File: src/rtl/wc_tile_buffer.sv
// Serial-to-tile feeder for the Winograd core: assembles overlapping N-sample tiles (stride M).
// Optional macro WC_ZERO_PAD_EN prepends R=N-M zero samples to every frame ("same" padding).
module wc_tile_buffer #(
  parameter int W = 10,
  parameter int N = 8,
  parameter int M = 6
) (
  input  logic           clk,
  input  logic           rst,
  input  logic           in_valid,
  output logic           in_ready,
  input  logic           in_sof,
  input  logic [W-1:0]   in_data,
  output logic           tile_valid,
  input  logic           tile_ready,
  output logic           tile_first,
  output logic [N*W-1:0] D,
  output logic           drop_pulse
);

  localparam int R  = N - M;
  localparam int CW = $clog2(N + 1);
`ifdef WC_ZERO_PAD_EN
  localparam int PRE = R;
`else
  localparam int PRE = 0;
`endif
  localparam logic [CW-1:0] C_PRE = CW'(PRE);
  localparam logic [CW-1:0] C_R   = CW'(R);
  localparam logic [CW-1:0] C_N   = CW'(N);

  logic [CW-1:0]  r_cnt;
  logic [CW-1:0]  r_base;
  logic           r_first;
  logic [N*W-1:0] r_d;
  logic           r_drop;

  logic           w_in_acc;
  logic           w_tile_acc;
  logic [CW-1:0]  w_pending;
  logic [N*W-1:0] w_shift;

  // Lane 0 takes the new sample, every other lane takes its lower neighbour.
  assign w_shift[W-1:0] = in_data;
  generate
    for (genvar gi = 1; gi < N; gi++) begin : g_shift
      assign w_shift[gi*W +: W] = r_d[(gi-1)*W +: W];
    end
  endgenerate

  assign in_ready   = !rst && (r_cnt < C_N);
  assign tile_valid = (r_cnt == C_N);
  assign tile_first = r_first && tile_valid;
  assign D          = r_d;
  assign drop_pulse = r_drop;

  assign w_in_acc   = in_valid && in_ready;
  assign w_tile_acc = tile_valid && tile_ready;
  // Samples held beyond the overlap carried from the last emitted tile.
  assign w_pending  = r_cnt - r_base;

  always_ff @(posedge clk or posedge rst) begin
    if (rst) begin
      r_cnt   <= C_PRE;
      r_base  <= C_PRE;
      r_first <= 1'b1;
      r_d     <= '0;
      r_drop  <= 1'b0;
    end else begin
      r_drop <= 1'b0;
      if (w_tile_acc) begin
        r_cnt   <= C_R;
        r_base  <= C_R;
        r_first <= 1'b0;
      end else if (w_in_acc) begin
        if (in_sof) begin
          r_drop  <= (w_pending != '0);
          r_d     <= (N*W)'(in_data);
          r_cnt   <= C_PRE + CW'(1);
          r_base  <= C_PRE;
          r_first <= 1'b1;
        end else begin
          r_d   <= w_shift;
          r_cnt <= r_cnt + CW'(1);
        end
      end
    end
  end

endmodule

File: config.mk
export PLATFORM = ihp-sg13g2
export DESIGN_NAME = wc_tile_buffer
export DESIGN_NICKNAME = d
export VERILOG_FILES = /design/src/rtl/wc_tile_buffer.sv
export SDC_FILE = /design/constraint.sdc
export NUM_CORES = 1
export LEC_CHECK = 0
export BUFFER_PORTS_ARGS = -buffer_cell sg13g2_buf_4
export CORE_UTILIZATION = 55
export CTS_BUF_LIST = sg13g2_buf_8
export CTS_CLUSTER_DIAMETER = 200
export CTS_CLUSTER_SIZE = 5
export DETAILED_ROUTE_END_ITERATION = 6
export PLACE_DENSITY = 0.83
export SKIP_LAST_GASP = 1
export SYNTH_ARGS = -nofsm -noshare
export SYNTH_HDL_FRONTEND = slang
export SYNTH_SLANG_ARGS = --single-unit
File: constraint.sdc
create_clock -name clk -period 5.2 [get_ports clk]
set_input_delay 0.26 -clock clk [delete_from_list [all_inputs] [get_ports clk]]
set_output_delay 0.26 -clock clk [all_outputs]
set_load 0.05 [all_outputs]
File: ihp-sg13g2_excerpts/config.mk
# Some lines of ihp-sg13g2/config.mk
# The design's config.mk overrides what is set with ?=.
export DONT_USE_CELLS += \
sg13g2_lgcp_1 \
sg13g2_sighold \
sg13g2_slgcp_1 \
sg13g2_dfrbp_2
export CORE_MARGIN ?= 17.5
export PLACE_DENSITY ?= 0.65
export MIN_ROUTING_LAYER    ?= Metal2
export MAX_ROUTING_LAYER    ?= Metal5
File: ihp-sg13g2_excerpts/tech.lef
# Some lines of ihp-sg13g2/lef/sg13g2_tech.lef
LAYER Metal1
  TYPE ROUTING ;
  DIRECTION HORIZONTAL ;
  PITCH 0.42 ;
  WIDTH 0.16 ;
END Metal1
LAYER Metal2
  TYPE ROUTING ;
  DIRECTION VERTICAL ;
  PITCH 0.48 ;
  WIDTH 0.20 ;
END Metal2
LAYER Metal3
  TYPE ROUTING ;
  DIRECTION HORIZONTAL ;
  PITCH 0.42 ;
  WIDTH 0.20 ;
END Metal3
LAYER Metal4
  TYPE ROUTING ;
  DIRECTION VERTICAL ;
  PITCH 0.48 ;
  WIDTH 0.20 ;
END Metal4
LAYER Metal5
  TYPE ROUTING ;
  DIRECTION HORIZONTAL ;
  PITCH 0.42 ;
  WIDTH 0.20 ;
END Metal5
# Some lines of ihp-sg13g2/lef/sg13g2_stdcell.lef
SITE CoreSite
  CLASS CORE ;
  SIZE 0.48 BY 3.78 ;
END CoreSite
File: ihp-sg13g2_excerpts/setRC.tcl
# Some lines of ihp-sg13g2/setRC.tcl
# kohm/um and pF/um, for estimates until the routed wires are extracted.
set_layer_rc -layer Metal2 -resistance 2.53519E-03 -capacitance 1.69121E-04
set_layer_rc -layer Metal3 -resistance 1.54329E-03 -capacitance 1.82832E-04
set_layer_rc -layer Metal4 -resistance 6.31424E-04 -capacitance 1.66454E-04
set_layer_rc -layer Metal5 -resistance 6.84051E-04 -capacitance 8.57431E-05
set_wire_rc -signal -resistance 2.07259E-03 -capacitance 1.73072E-04
set_wire_rc -clock -resistance 2.48603E-03 -capacitance 1.44812E-04
File: ihp-sg13g2_excerpts/cells.lib
/* Excerpt of the cell library that the flow read, with its values unchanged. It holds, for a
   selection of cell families, the type with the most instances after synthesis of the first run. It
   also covers part of the worst setup path after synthesis of the first run. Some of that path's
   arcs have their delay table, with only the index points near the path's slews and loads. Further
   tables are examples, with their first few index points only. Everything else is left out. */
/* ihp-sg13g2/lib/sg13g2_stdcell_typ_1p20V_25C.lib */
library (sg13g2_stdcell_typ_1p20V_25C) {
  delay_model : table_lookup;
  capacitive_load_unit (1,pf);
  leakage_power_unit : "1pW";
  time_unit : "1ns";
  voltage_unit : "1V";
  nom_temperature : 25;
  nom_voltage : 1.2;
  operating_conditions (sg13g2_stdcell_typ_1p20V_25C) {
    process : 1;
    temperature : 25;
    voltage : 1.2;
  }
  power_lut_template (POWER_7x7ds1) {
    variable_1 : input_transition_time;
    variable_2 : total_output_net_capacitance;
  }
  lu_table_template (TIMING_DELAY_7x7ds1) {
    variable_1 : input_net_transition;
    variable_2 : total_output_net_capacitance;
  }
  power_lut_template (passive_POWER_7x1ds1) {
    variable_1 : input_transition_time;
  }
  cell (sg13g2_buf_4) {
    area : 14.5152;
    pin (X) {
      direction : "output";
      function : "A";
      timing () {
        related_pin : "A";
        timing_sense : positive_unate;
        timing_type : combinational;
        cell_fall (TIMING_DELAY_7x7ds1) {
          index_1 ("0.0186, 0.0966, 0.174");
          index_2 ("0.001, 0.0936");
          values ( \
            "0.0624446, 0.126646", \
            "0.0998451, 0.165055", \
            "0.124525, 0.191821" \
          );
        }
      }
    }
    pin (A) {
      direction : "input";
      capacitance : 0.00370215;
    }
  }
  cell (sg13g2_dfrbpq_1) {
    area : 48.9888;
    cell_leakage_power : 510.516;
    pin (Q) {
      direction : "output";
      function : "IQ";
      timing () {
        related_pin : "CLK";
        timing_sense : non_unate;
        timing_type : rising_edge;
        cell_fall (TIMING_DELAY_7x7ds1) {
          index_1 ("0.0186, 0.0966");
          index_2 ("0.001, 0.0234");
          values ( \
            "0.154285, 0.209118", \
            "0.191894, 0.246853" \
          );
        }
      }
    }
    pin (CLK) {
      direction : "input";
      capacitance : 0.00276968;
      internal_power () {
        rise_power (passive_POWER_7x1ds1) {
          index_1 ("0.0186, 0.0966, 0.174");
          values ( \
            "0.0110468, 0.0106605, 0.0106869" \
          );
        }
      }
    }
    pin (D) {
      direction : "input";
      capacitance : 0.00141962;
    }
    pin (RESET_B) {
      direction : "input";
      capacitance : 0.00508666;
    }
    ff (IQ,IQN) {
      clear : "RESET_B'";
      clocked_on : "CLK";
      next_state : "D";
    }
  }
  cell (sg13g2_mux2_1) {
    area : 18.144;
    cell_leakage_power : 246.339;
    pin (X) {
      direction : "output";
      function : "(!S*A0)+(S*A1)";
    }
    pin (A0) {
      direction : "input";
      capacitance : 0.00278055;
    }
    pin (A1) {
      direction : "input";
      capacitance : 0.00288461;
    }
    pin (S) {
      direction : "input";
      capacitance : 0.00505031;
    }
  }
  cell (sg13g2_nand2_1) {
    area : 7.2576;
    cell_leakage_power : 81.2456;
    pin (Y) {
      direction : "output";
      function : "!(A*B)";
      internal_power () {
        related_pin : "B";
        rise_power (POWER_7x7ds1) {
          index_1 ("0.0186, 0.0966, 0.174");
          index_2 ("0.001, 0.0234");
          values ( \
            "0.00191815, 0.00206323", \
            "0.00176814, 0.00192937", \
            "0.00188254, 0.00186873" \
          );
        }
      }
    }
    pin (A) {
      direction : "input";
      capacitance : 0.00288593;
    }
    pin (B) {
      direction : "input";
      capacitance : 0.00297812;
    }
  }
  cell (sg13g2_nor2b_1) {
    area : 9.072;
    pin (Y) {
      direction : "output";
      function : "!(A+!B_N)";
      timing () {
        related_pin : "B_N";
        timing_sense : positive_unate;
        timing_type : combinational;
        cell_rise (TIMING_DELAY_7x7ds1) {
          index_1 ("0.3294, 0.6408");
          index_2 ("0.039, 0.0648");
          values ( \
            "0.380441, 0.529099", \
            "0.425212, 0.574097" \
          );
        }
      }
    }
    pin (A) {
      direction : "input";
      capacitance : 0.00292348;
    }
    pin (B_N) {
      direction : "input";
      capacitance : 0.00226593;
    }
  }
  cell (sg13g2_nor4_2) {
    area : 21.7728;
    pin (Y) {
      direction : "output";
      function : "!(A+B+C+D)";
      timing () {
        related_pin : "A";
        timing_sense : negative_unate;
        timing_type : combinational;
        cell_rise (TIMING_DELAY_7x7ds1) {
          index_1 ("0.0186, 0.0966, 0.174");
          index_2 ("0.0468, 0.078");
          values ( \
            "0.386114, 0.570494", \
            "0.41212, 0.597162", \
            "0.431654, 0.616906" \
          );
        }
      }
    }
    pin (A) {
      direction : "input";
      capacitance : 0.00575888;
    }
    pin (B) {
      direction : "input";
      capacitance : 0.00571716;
    }
    pin (C) {
      direction : "input";
      capacitance : 0.00567206;
    }
    pin (D) {
      direction : "input";
      capacitance : 0.00553397;
    }
  }
  cell (sg13g2_o21ai_1) {
    area : 9.072;
    cell_leakage_power : 126.64;
    pin (Y) {
      direction : "output";
      function : "!((A1+A2)*B1)";
    }
    pin (A1) {
      direction : "input";
      capacitance : 0.00337155;
    }
    pin (A2) {
      direction : "input";
      capacitance : 0.0033406;
    }
    pin (B1) {
      direction : "input";
      capacitance : 0.00320963;
    }
  }
}
# ---- The excerpt's cells in the synthesized netlist of the first run
# cell_type n total_area_um2
set synth_cell_usage {}
lappend synth_cell_usage {nand2_1 142 1030.6}
lappend synth_cell_usage {dfrbpq_1 87 4262.0}
lappend synth_cell_usage {o21ai_1 75 680.4}
lappend synth_cell_usage {mux2_1 10 181.4}
lappend synth_cell_usage {buf_4 2 29.0}
lappend synth_cell_usage {nor4_2 1 21.8}
lappend synth_cell_usage {nor2b_1 1 9.1}
lappend synth_cell_usage {{other types (15)} 43 522.5}
lappend synth_cell_usage {{all cells} 361 6736.9}

# ---- Worst setup path after synthesis of the first run, arc by arc
# No wires, ideal clock.
dict set report synth_path_start {
  path_kind {register -> output}
  launch_clock_arrival_ns 0.0000
}
# cell_type arc edges input_slew_ns load_pF cell_delay_ns t_out_ns
set synth_path_arcs {}
lappend synth_path_arcs {dfrbpq_1 {CLK to Q} {rise to fall} 0.0000 0.0036 0.1515 0.1515}
lappend synth_path_arcs {buf_4 {A to X} {fall to fall} 0.0218 0.0299 0.0840 0.2356}
lappend synth_path_arcs {nor4_2 {A to Y} {fall to rise} 0.0375 0.0549 0.4402 0.6758}
lappend synth_path_arcs {nor2b_1 {B_N to Y} {rise to rise} 0.5092 0.0500 0.4697 1.1456}
dict set report synth_path_end {
  arrival_time_ns 1.1456
  t_required_ns 4.9400
  setup_slack_ns 3.7944
}

==> results.txt, run 1 <==
Crit path max fanout - 8
GRT Util Overall - 0.08048
Inst Count DP - 481
Synth Cell Area - 0.006737 mm^2
Remaining global-route overflow - 0
Hold crit path type - input port to register
Drt wl/cell - 23.51 um
Max-fanout violation count - 1
Failing checks - max-fanout violations
Max Freq - 610.4 MHz
Die area - 0.02122 mm^2
Clk slew on worst S/H paths - 30 ps
Worst-Margin Slew - 218.6 ps
Final period utilization - 0.3151
Syn_nets - 376
IO Pins - 99
Hold path endpoint - D[3]
Largest net degree at the start of global routing - 17
Mapped Cells - 361
Top FF cell, synth - dfrbpq_1
Detailed Route WL - 11.92 mm
Most common cell in the netlist - nand2_1
Final TNS setup - 0 ps
Post-synth top area share - 0.6326
HP Start - in_data[3]
Hpwl dp - 9.462 mm
DR iter-0 viols - 143
Delay-heaviest family, CP - buffers and inverters
Worst-Skew Late Latency - 230 ps
Layout Skew - 2.460 ps
H-tree depth - 4
CTS Buf Count - 17
Vias in the first global route - 2960
Final Core Density - 0.7354
Hold-fix buffers at CTS - 0
Clk Tree Root Cell - buf_8
Die X - 145.7 um
Antenna violations before repair - 0
PortBufs - 98
Critical Path AT - 1730 ps
GP Congestion - 0.5399
Vias - 2858
Clock Tree Buf Depth - 2
Fin area - 0.008593 mm^2
Crit start category - register
Post-synth cell types - 22
Max cap viols - 0
Hold-critical path depth - 2
Slowest CP cell - dfrbpq_1
First-pass GRT wire length - 19.39 mm
Final setup viols - 0
Crit path depth - 10
Fin crit period - 1638 ps
Fin cells - 507
Via density - 5.637
Unrepaired setup endpoints after global routing - no
Initial Util - 0.5766
Die H - 145.7 um
Status - finished with violations
Crit. End Element - register
R2r setup slk - 3560 ps
Quantity of gates resized following cts - 0
Area Overhead vs Synth - 27.55%
Placed Area - 0.008143 mm^2
Post-synthesis register bit count - 87
WP data required - 5300 ps
Critical R2R Launch - r_cnt[3]
CTS tree - built
Final #Nets - 515
Reg2reg path depth - 10
Buffers and inverters on the worst path - 6
Worst vdd ir - 2.552 mV
Leak - 265.3 nW
Final hold vios - 0
PwrDens - 214.8 mW/mm^2
CTS Sinks - 87
Final ANT Viol Nets - 0
Cell Rows - 28
DRC - 0
Share of layout cells above drive strength 1 - 0.2327
CP dominant cell by count - buf_1
Synthesis warning total - 1
Worst path max stage delay - 190 ps
Core area - 0.01168 mm^2
Ranking of synthesized cells by area - dfrbpq_1, nand2_1, o21ai_1
Synth area leader - dfrbpq_1
R2R Path End - D[46]
Worst slew margin - 0.9128
Commonest cells in the netlist - nand2_1, dfrbpq_1, o21ai_1, mux2_1, buf_8
Classification of the worst setup path - register to register
Setup Fix Bufs, Post-CTS - 0
Syn Area/Cell - 18.66 um^2
Max-slew violations - 0
N_diodes - 0
Tapcell count - 0
Post-synthesis sequential area ratio - 0.6326
Worst-path cell chain - nor2_2 > nand2_1 > buf_1 > buf_1 > buf_1 > buf_1 > buf_1 > buf_1 > nand2_1 > o21ai_1
Drt pass-1 iters - 4
state kept, by name, summed over array words and instances, names as in the netlist:
signal,cells
r_cnt,4
r_base,1
drop_pulse,1
D,80
r_first,1
cell type report:
| type | count | area (um^2) |
|---|---|---|
| clock inverters | 9 | 48.99 |
| multi-input cells | 244 | 2087 |
| repair buffers | 146 | 1771 |
| inverters | 4 | 23.59 |
| clock buffers | 17 | 401.0 |
| fillers | 485 | 3092 |
| flip-flops and latches | 87 | 4262 |
metal layers:
metal | GRT usage | wire [um] | vias up
Metal5 | 0 | 0 | -
Metal4 | 0.0008658 | 234 | 0
Metal3 | 0.1293 | 5525 | 45
Metal2 | 0.2002 | 6160 | 1270
Metal1 | - | - | 1543
per-stage QoR:
step / setup WS [ps] / hold WS, ps / total power, mW
floorplan: 3227 / 291.5 / 1.324
global placement: 3526 / 273.2 / 1.441
detailed placement: 3446 / 279.5 / 1.449
CTS: 3563 / 212.8 / 1.859
global route: 3399 / 201.0 / 1.914
finish: 3562 / 223.0 / 1.846
cell families after synthesis:
family          count (synthesis)  share of synthesized area
buf+inv                        30                    0.05764
simple gates                  153                     0.1710
mux                            10                    0.02693
xor+xnor                        1                   0.002155
compound gates                 80                     0.1096
flops                          87                     0.6326
power breakdown:
group / internal [mW] / switching [mW]
logic: 0.126 / 0.223
registers: 1.04 / 0.0518
clock network: 0.243 / 0.166
total: 1.41 / 0.440
how the worst max path moves through the flow:
stage	from	endpoint	slack, ps
6_report	r_cnt[3]	D[46]	3560
5_1_grt	r_cnt[3]	D[46]	3400
4_1_cts	r_cnt[3]	D[46]	3560
3_5_place_dp	rst	D[46]	3450
3_3_place_gp	rst	D[44]	3530
2_1_floorplan	rst	D[0]	3230
worst register-to-register path, delay by kind of cell, from the launching register on:
kind	cells	stage delay, ps
flops	1	190
buf+inv	6	1040
simple gates	3	240
compound gates	1	50
cells in the final DEF, fill, tap and decap left out, types with 2 or more instances in the layout:
cell,count
dfrbpq_1,87
buf_8,17
and2_1,2
buf_4,98
nand4_1,3
o21ai_1,75
inv_1,12
buf_1,48
nand2_1,142
mux2_1,10
a21o_1,2
a21oi_1,2
Power figures use the tool's default switching activity.
==> inputs of run 2 (changes only) <==
ABC_AREA = 1   (was not set)
CORE_UTILIZATION = 54   (was 55)
PLACE_DENSITY = 0.82   (was 0.83)
clock period = 1.53 ns   (was 5.2 ns; I/O delays follow)
==> results.txt, run 2 <==
Status - finished with violations
Failing checks - max-fanout violations
Filler cell count - 482 (-0.62%)
Final ANT Viol Nets - 0 (unchanged)
Final setup viols - 0 (unchanged)
Synthesis warning total - 1 (unchanged)
Int Power - 6.137 mW (+340%)
Crit path max fanout - 8 (unchanged)
Worst-Skew Late Latency - 220 ps (about the same)
Part of the power in combinational logic - 0.339 (+0.150)
Antenna violations before repair - 0 (unchanged)
Drt wl/cell - 25.62 um (+9.0%)
Xor and xnor fraction of the mapped netlist area - 0.002183 (+0.00002822)
Unrepaired setup endpoints after global routing - no
Vias - 2869 (+0.38%)
Largest net degree at the start of global routing - 17 (unchanged)
Crit. End Element - register
Hold crit path type - input port to register
Synth area leader - dfrbpq_1
Sw Ratio - 0.3203 (+0.08172)
Worst path max stage delay - 200 ps (about the same)
Inst Count DP - 467 (-2.9%)
Detailed Route WL - 12.63 mm (+6.0%)
Reg2reg path depth - 7 (-3)
Die X - 146.0 um (+0.20%)
Multiplexer share of the synthesized area - 0.02729 (+0.0003527)
Quantity of gates resized following cts - 0 (unchanged)
Layout Skew - 3.695 ps (+1.235 ps)
Hold-fix buffers at CTS - 0 (unchanged)
Multi-input gate area - 0.001883 mm^2 (-9.7%)
Worst hold slack - 43.59 ps (-179.4 ps)
Sequential fraction of design power - 0.508 (-0.081)
R2R Path End - D[19]
Max-slew violations - 0 (unchanged)
Fin crit period - 1098 ps (-540.6 ps)
Most common cell after layout, fill and taps aside - buf_4
Slowest CP cell - dfrbpq_1
Worst-path cell chain - nor2_2 > nand2_2 > buf_2 > buf_1 > buf_1 > a21oi_1 > a21oi_1
Leak - 259.6 nW (-2.2%)
Cell Rows - 28 (unchanged)
Critical R2R Launch - r_cnt[3]
Clk Tree Root Cell - buf_8
Syn_nets - 354 (-5.9%)
Classification of the worst setup path - register to register
Post-synthesis sequential area ratio - 0.6409 (+0.008286)
Commonest cells in the netlist - dfrbpq_1, a21oi_1, inv_1, a21o_1, nor3_1
Final period utilization - 0.7175 (+0.4024)
Most common cell in the netlist - dfrbpq_1
Post-synth top area share - 0.6409 (+0.008286)
IO Pins - 99 (unchanged)
Die H - 146.0 um (+0.20%)
Synth Cell Area - 0.006650 mm^2 (-1.3%)
Top FF cell, synth - dfrbpq_1
Simple-gate share of the synthesized area - 0.07312 (-0.09790)
Drt pass-1 iters - 4 (unchanged)
Clk slew on worst S/H paths - 30 ps (about the same)
PortBufs - 98 (unchanged)
CTS Buf Count - 17 (unchanged)
Hold-critical path depth - 2 (unchanged)
Remaining global-route overflow - 0 (unchanged)
N_diodes - 0 (unchanged)
Max FFs per register - 80 (unchanged)
Setup Fix Bufs, Post-CTS - 0 (unchanged)
Max Freq - 910.9 MHz (+49%)
DRC - 0 (unchanged)
Initial Util - 0.5691 (-0.007453)
Share of layout cells above drive strength 1 - 0.2738 (+0.04109)
Die area - 0.02131 mm^2 (+0.41%)
First-pass GRT wire length - 20.17 mm (+4.0%)
Critical path destination - D[19]
FF+latch area - 0.004262 mm^2 (unchanged)
Area Overhead vs Synth - 31.05%
Crit start category - register
H-tree depth - 4 (unchanged)
Hpwl dp - 10.18 mm (+7.6%)
Largest family of logic cells by synthesized area - compound AO/OA/AOI/OAI gates
Beginning of the critical path - r_cnt[3]
Final TNS setup - 0 ps (unchanged)
CTS Sinks - 87 (unchanged)
Fin cells - 493 (-2.8%)
Ranking of synthesized cells by area - dfrbpq_1, a21oi_1, a21o_1
Worst-Margin Slew - 249.2 ps (+30.63 ps)
Psw - 2.892 mW (+560%)
Clk pwr share - 0.152 (-0.070)
Mapped Cells - 339 (-6.1%)
Max cap viols - 0 (unchanged)
Vias in the first global route - 2957 (-0.10%)
Tapcell count - 0 (unchanged)
Core area - 0.01168 mm^2 (unchanged)
GP Congestion - 0.5201 (-3.7%)
Final #Nets - 501 (-2.7%)
Routed wl Metal4 - 383 um (+64%)
Clock Tree Buf Depth - 2 (unchanged)
Via density - 5.819 (+3.2%)
PwrDens - 1036 mW/mm^2 (+380%)
Metal3 wire length - 5.535 mm (+0.18%)
Post-synth cell types - 18 (-18%)
Final hold vios - 0 (unchanged)
Compound-gate portion of the synthesized area - 0.1806 (+0.07101)
R2r setup slk - 430 ps (-3130 ps)
Worst vdd ir - 18.63 mV (+630%)
Critical Path AT - 1200 ps (-530 ps)
Metal2 WL - 6.702 mm (+8.8%)
CTS tree - built
Post-synthesis register bit count - 87 (unchanged)
DR iter-0 viols - 152 (+6.3%)
Most frequent cells in the layout - buf_4, dfrbpq_1, a21oi_1
Worst slew margin - 0.9006 (-0.01222)
WP data required - 1630 ps (-3670 ps)
Max-fanout violation count - 1 (unchanged)
Syn Area/Cell - 19.62 um^2 (+5.1%)
GRT Util Overall - 0.08394 (+0.003462)
-- run 2: power groups by stage --
stage / combinational (mW) / sequential [mW] / clock (mW)
6_report: 3.06 / 4.59 / 1.37
3_3_place_gp: 3.04 / 4.60 / 0
4_1_cts: 3.11 / 4.60 / 1.40
2_1_floorplan: 0.673 / 5.75 / 0
3_5_place_dp: 3.10 / 4.62 / 0
5_1_grt: 3.25 / 4.67 / 1.50
-- run 2: final cells by class --
cell class / instances / share of cell area
multi-input cells: 178 / 0.2161
repair buffers: 153 / 0.2124
clock inverters: 9 / 0.005621
inverters: 49 / 0.03081
clock buffers: 17 / 0.04601
flip-flops and latches: 87 / 0.4891
-- run 2: logic make-up (layout without fill, tap and decap cells) --
family / after synthesis / count (layout)
compound gates: 120 / 120
flops: 87 / 87
simple gates: 47 / 47
mux: 10 / 10
xor+xnor: 1 / 1
buf+inv: 74 / 228
-- run 2: through the flow --
step                  util  setup WS [ps]  power, mW  area [um^2]
CTS                 0.7458          430.9      9.111         8715
global placement    0.7073          505.9      7.645         8265
detailed placement  0.7073          450.7      7.721         8265
global route        0.7458          303.3      9.423         8715
finish              0.7458          432.2      9.029         8715
floorplan                -          487.0      6.426         6652
-- run 2: metal layers --
metal	share of wire	global-route usage
Metal2	0.53	0.2171
Metal3	0.44	0.1266
Metal4	0.030	0.003680
Metal5	0.00063	0
-- run 2: how the worst min path moves through the flow --
stage / start / end / slack [ps]
after global routing: in_data[1] / D[1] / 20
final: in_data[9] / D[9] / 40
after floorplan: in_data[0] / D[0] / 210
after detailed placement: in_data[5] / D[5] / 270
after CTS: in_data[5] / D[5] / 40
after global placement: in_data[0] / D[0] / 270
-- run 2: critical path, delay by kind of cell, from the launching register on --
kind	cells	cell delay [ps]
AO/OA/AOI/OAI	2	170
flip-flops	1	200
AND/OR/NAND/NOR	2	200
buffers and inverters	3	410
==> inputs of run 3 (changes only) <==
CORE_UTILIZATION = 49   (was 54)
PLACE_DENSITY = 0.78   (was 0.82)
clock period = 0.9 ns   (was 1.53 ns; I/O delays follow)
==> results.txt, run 3 (same netlist as run 2, synthesis figures left out) <==
Core area - 0.01317 mm^2 (+13%)
Max cap viols - 0 (unchanged)
Sequential fraction of design power - 0.486 (-0.022)
Hpwl dp - 10.61 mm (+4.3%)
Metal3 wire length - 6.328 mm (+14%)
Most frequent cells in the layout - buf_4, dfrbpq_1, a21oi_1
WP data required - 1000 ps (-630 ps)
Worst vdd ir - 19.93 mV (+7.0%)
Largest net degree at the start of global routing - 17 (unchanged)
Crit start category - register
N_diodes - 0 (unchanged)
Worst slew margin - 0.8878 (-0.01280)
Status - finished with violations
Die H - 151.5 um (+3.8%)
Final setup viols - 28 (+28)
Leak - 315.0 nW (+21%)
CTS Sinks - 87 (unchanged)
Unrepaired setup endpoints after global routing - yes
Sw Ratio - 0.3306 (+0.01033)
Most common cell after layout, fill and taps aside - buf_4
PortBufs - 98 (unchanged)
Max Freq - 1056 MHz (+16%)
Crit. End Element - register
Inst Count DP - 476 (+1.9%)
Die area - 0.02295 mm^2 (+7.7%)
Clk slew on worst S/H paths - 30 ps (about the same)
Fin cells - 515 (+4.5%)
Worst-Skew Late Latency - 230 ps (about the same)
Hold-critical path depth - 2 (unchanged)
Detailed Route WL - 15.40 mm (+22%)
Final #Nets - 523 (+4.4%)
PwrDens - 1645 mW/mm^2 (+59%)
Drt wl/cell - 29.91 um (+17%)
DRC - 0 (unchanged)
Max-fanout violation count - 1 (unchanged)
H-tree depth - 4 (unchanged)
Final period utilization - 1.052 (+0.3345)
Classification of the worst setup path - register to register
Final Power - 16.22 mW (+80%)
Area Overhead vs Synth - 48.24%
CTS Buf Count - 17 (unchanged)
Die X - 151.5 um (+3.8%)
Final ANT Viol Nets - 0 (unchanged)
Layout Skew - 7.389 ps (+3.695 ps)
Clk pwr share - 0.149 (-0.003)
Initial Util - 0.5048 (-0.06428)
CTS tree - built
Psw - 5.361 mW (+85%)
Drt pass-1 iters - 4 (unchanged)
Final Core Density - 0.7483 (+0.002540)
Vias - 3139 (+9.4%)
Int Power - 10.86 mW (+77%)
Routed wl Metal4 - 826 um (+120%)
Metal2 WL - 8.249 mm (+23%)
Worst setup margin - -46.80 ps (-479.0 ps)
Share of layout cells above drive strength 1 - 0.4272 (+0.1534)
GP Congestion - 0.5390 (+3.6%)
Crit path max fanout - 8 (unchanged)
Part of the power in combinational logic - 0.365 (+0.026)
Remaining global-route overflow - 0 (unchanged)
Critical Path AT - 1040 ps (-160 ps)
DR iter-0 viols - 168 (+11%)
Antenna violations before repair - 0 (unchanged)
Worst-Margin Slew - 281.3 ps (+32.10 ps)
Fin crit period - 946.8 ps (-151.0 ps)
First-pass GRT wire length - 22.56 mm (+12%)
Cell Rows - 30 (+7.1%)
Hold crit path type - input port to register
Max FFs per register - 80 (unchanged)
Clk Tree Root Cell - buf_8
Clock Tree Buf Depth - 2 (unchanged)
GRT Util Overall - 0.08660 (+0.002658)
Via density - 6.095 (+4.7%)
Max-slew violations - 0 (unchanged)
Final hold vios - 0 (unchanged)
IO Pins - 99 (unchanged)
Reg2reg path depth - 7 (unchanged)
Failing checks - max-fanout violations, negative setup slack
Vias in the first global route - 3148 (+6.5%)
Tapcell count - 0 (unchanged)
run 3: cell count changes in the layout (fill, tap and decap cells not counted), moves of 7 or more:
cell	delta
nor3_1	-15
buf_16	+7
buf_1	-20
a21oi_1	-24
buf_8	+22
nor3_2	+15
a21oi_2	+24
run 3: area by class of cell:
cell class                      count  area [um^2]
Multi-Input combinational cell    178         2145
Clock inverter                      9        48.99
Sequential cell                    87         4264
Clock buffer                       17        401.0
Fill cell                         492         3315
Timing Repair Buffer              175         2713
Inverter                           49        286.7
run 3: worst paths after layout:
| kind | from | endpoint | slack [ps] |
|---|---|---|---|
| worst max-delay path | r_cnt[3] | D[67] | -50 |
| worst min-delay path | in_data[6] | D[6] | 10 |
| worst max register to register | r_cnt[3] | D[67] | -50 |
| worst min register to register | D[70] | D[70] | 300 |
| max in group asynchronous | rst | D[73] | 400 |
| min in group asynchronous | rst | D[62] | 50 |
run 3: metrics by stage:
stage	setup TNS (ps)	hold WS (ps)	instance area [um^2]	setup slack, ps
after CTS	-279.1	0.5293	9337	-28.74
after floorplan	-2945	165.5	6657	-59.53
after global placement	0	239.1	8455	10.43
after global routing	-3409	2.016	9858	-105.7
final	-411.6	14.53	9858	-46.80
after detailed placement	-519.9	240.3	8455	-75.11
run 3: routing by layer:
| metal | track usage | up-vias | share of wire |
|---|---|---|---|
| Metal1 | - | 1564 | - |
| Metal2 | 0.2305 | 1470 | 0.54 |
| Metal3 | 0.1285 | 105 | 0.41 |
| Metal4 | 0 | 0 | 0.054 |
| Metal5 | 0 | - | 0 |
run 3: power groups by stage:
stage	clock network (mW)	logic, mW	registers [mW]
floorplan	0	1.14	9.78
global placement	0	5.26	7.82
detailed placement	0	5.37	7.85
CTS	2.42	5.63	7.83
global route	2.62	6.23	8.02
finish	2.42	5.91	7.88
run 3: what timing repair did:
item / 4_1_cts / 5_1_grt
hold buffers: 1 / 4
pin swaps: 2 / 4
hold endpoints to repair: 1 / 4
setup buffers: 4 / 4
resized for setup: 59 / 55
endpoints found under the setup margin: 29 / 76
run 3: critical path, stage by stage (launching register included):
cell	delay, ps
dfrbpq_2	190
nor2_2	60
nand2_2	140
buf_8	140
buf_16	90
buf_16	70
a21oi_2	60
a21oi_1	60
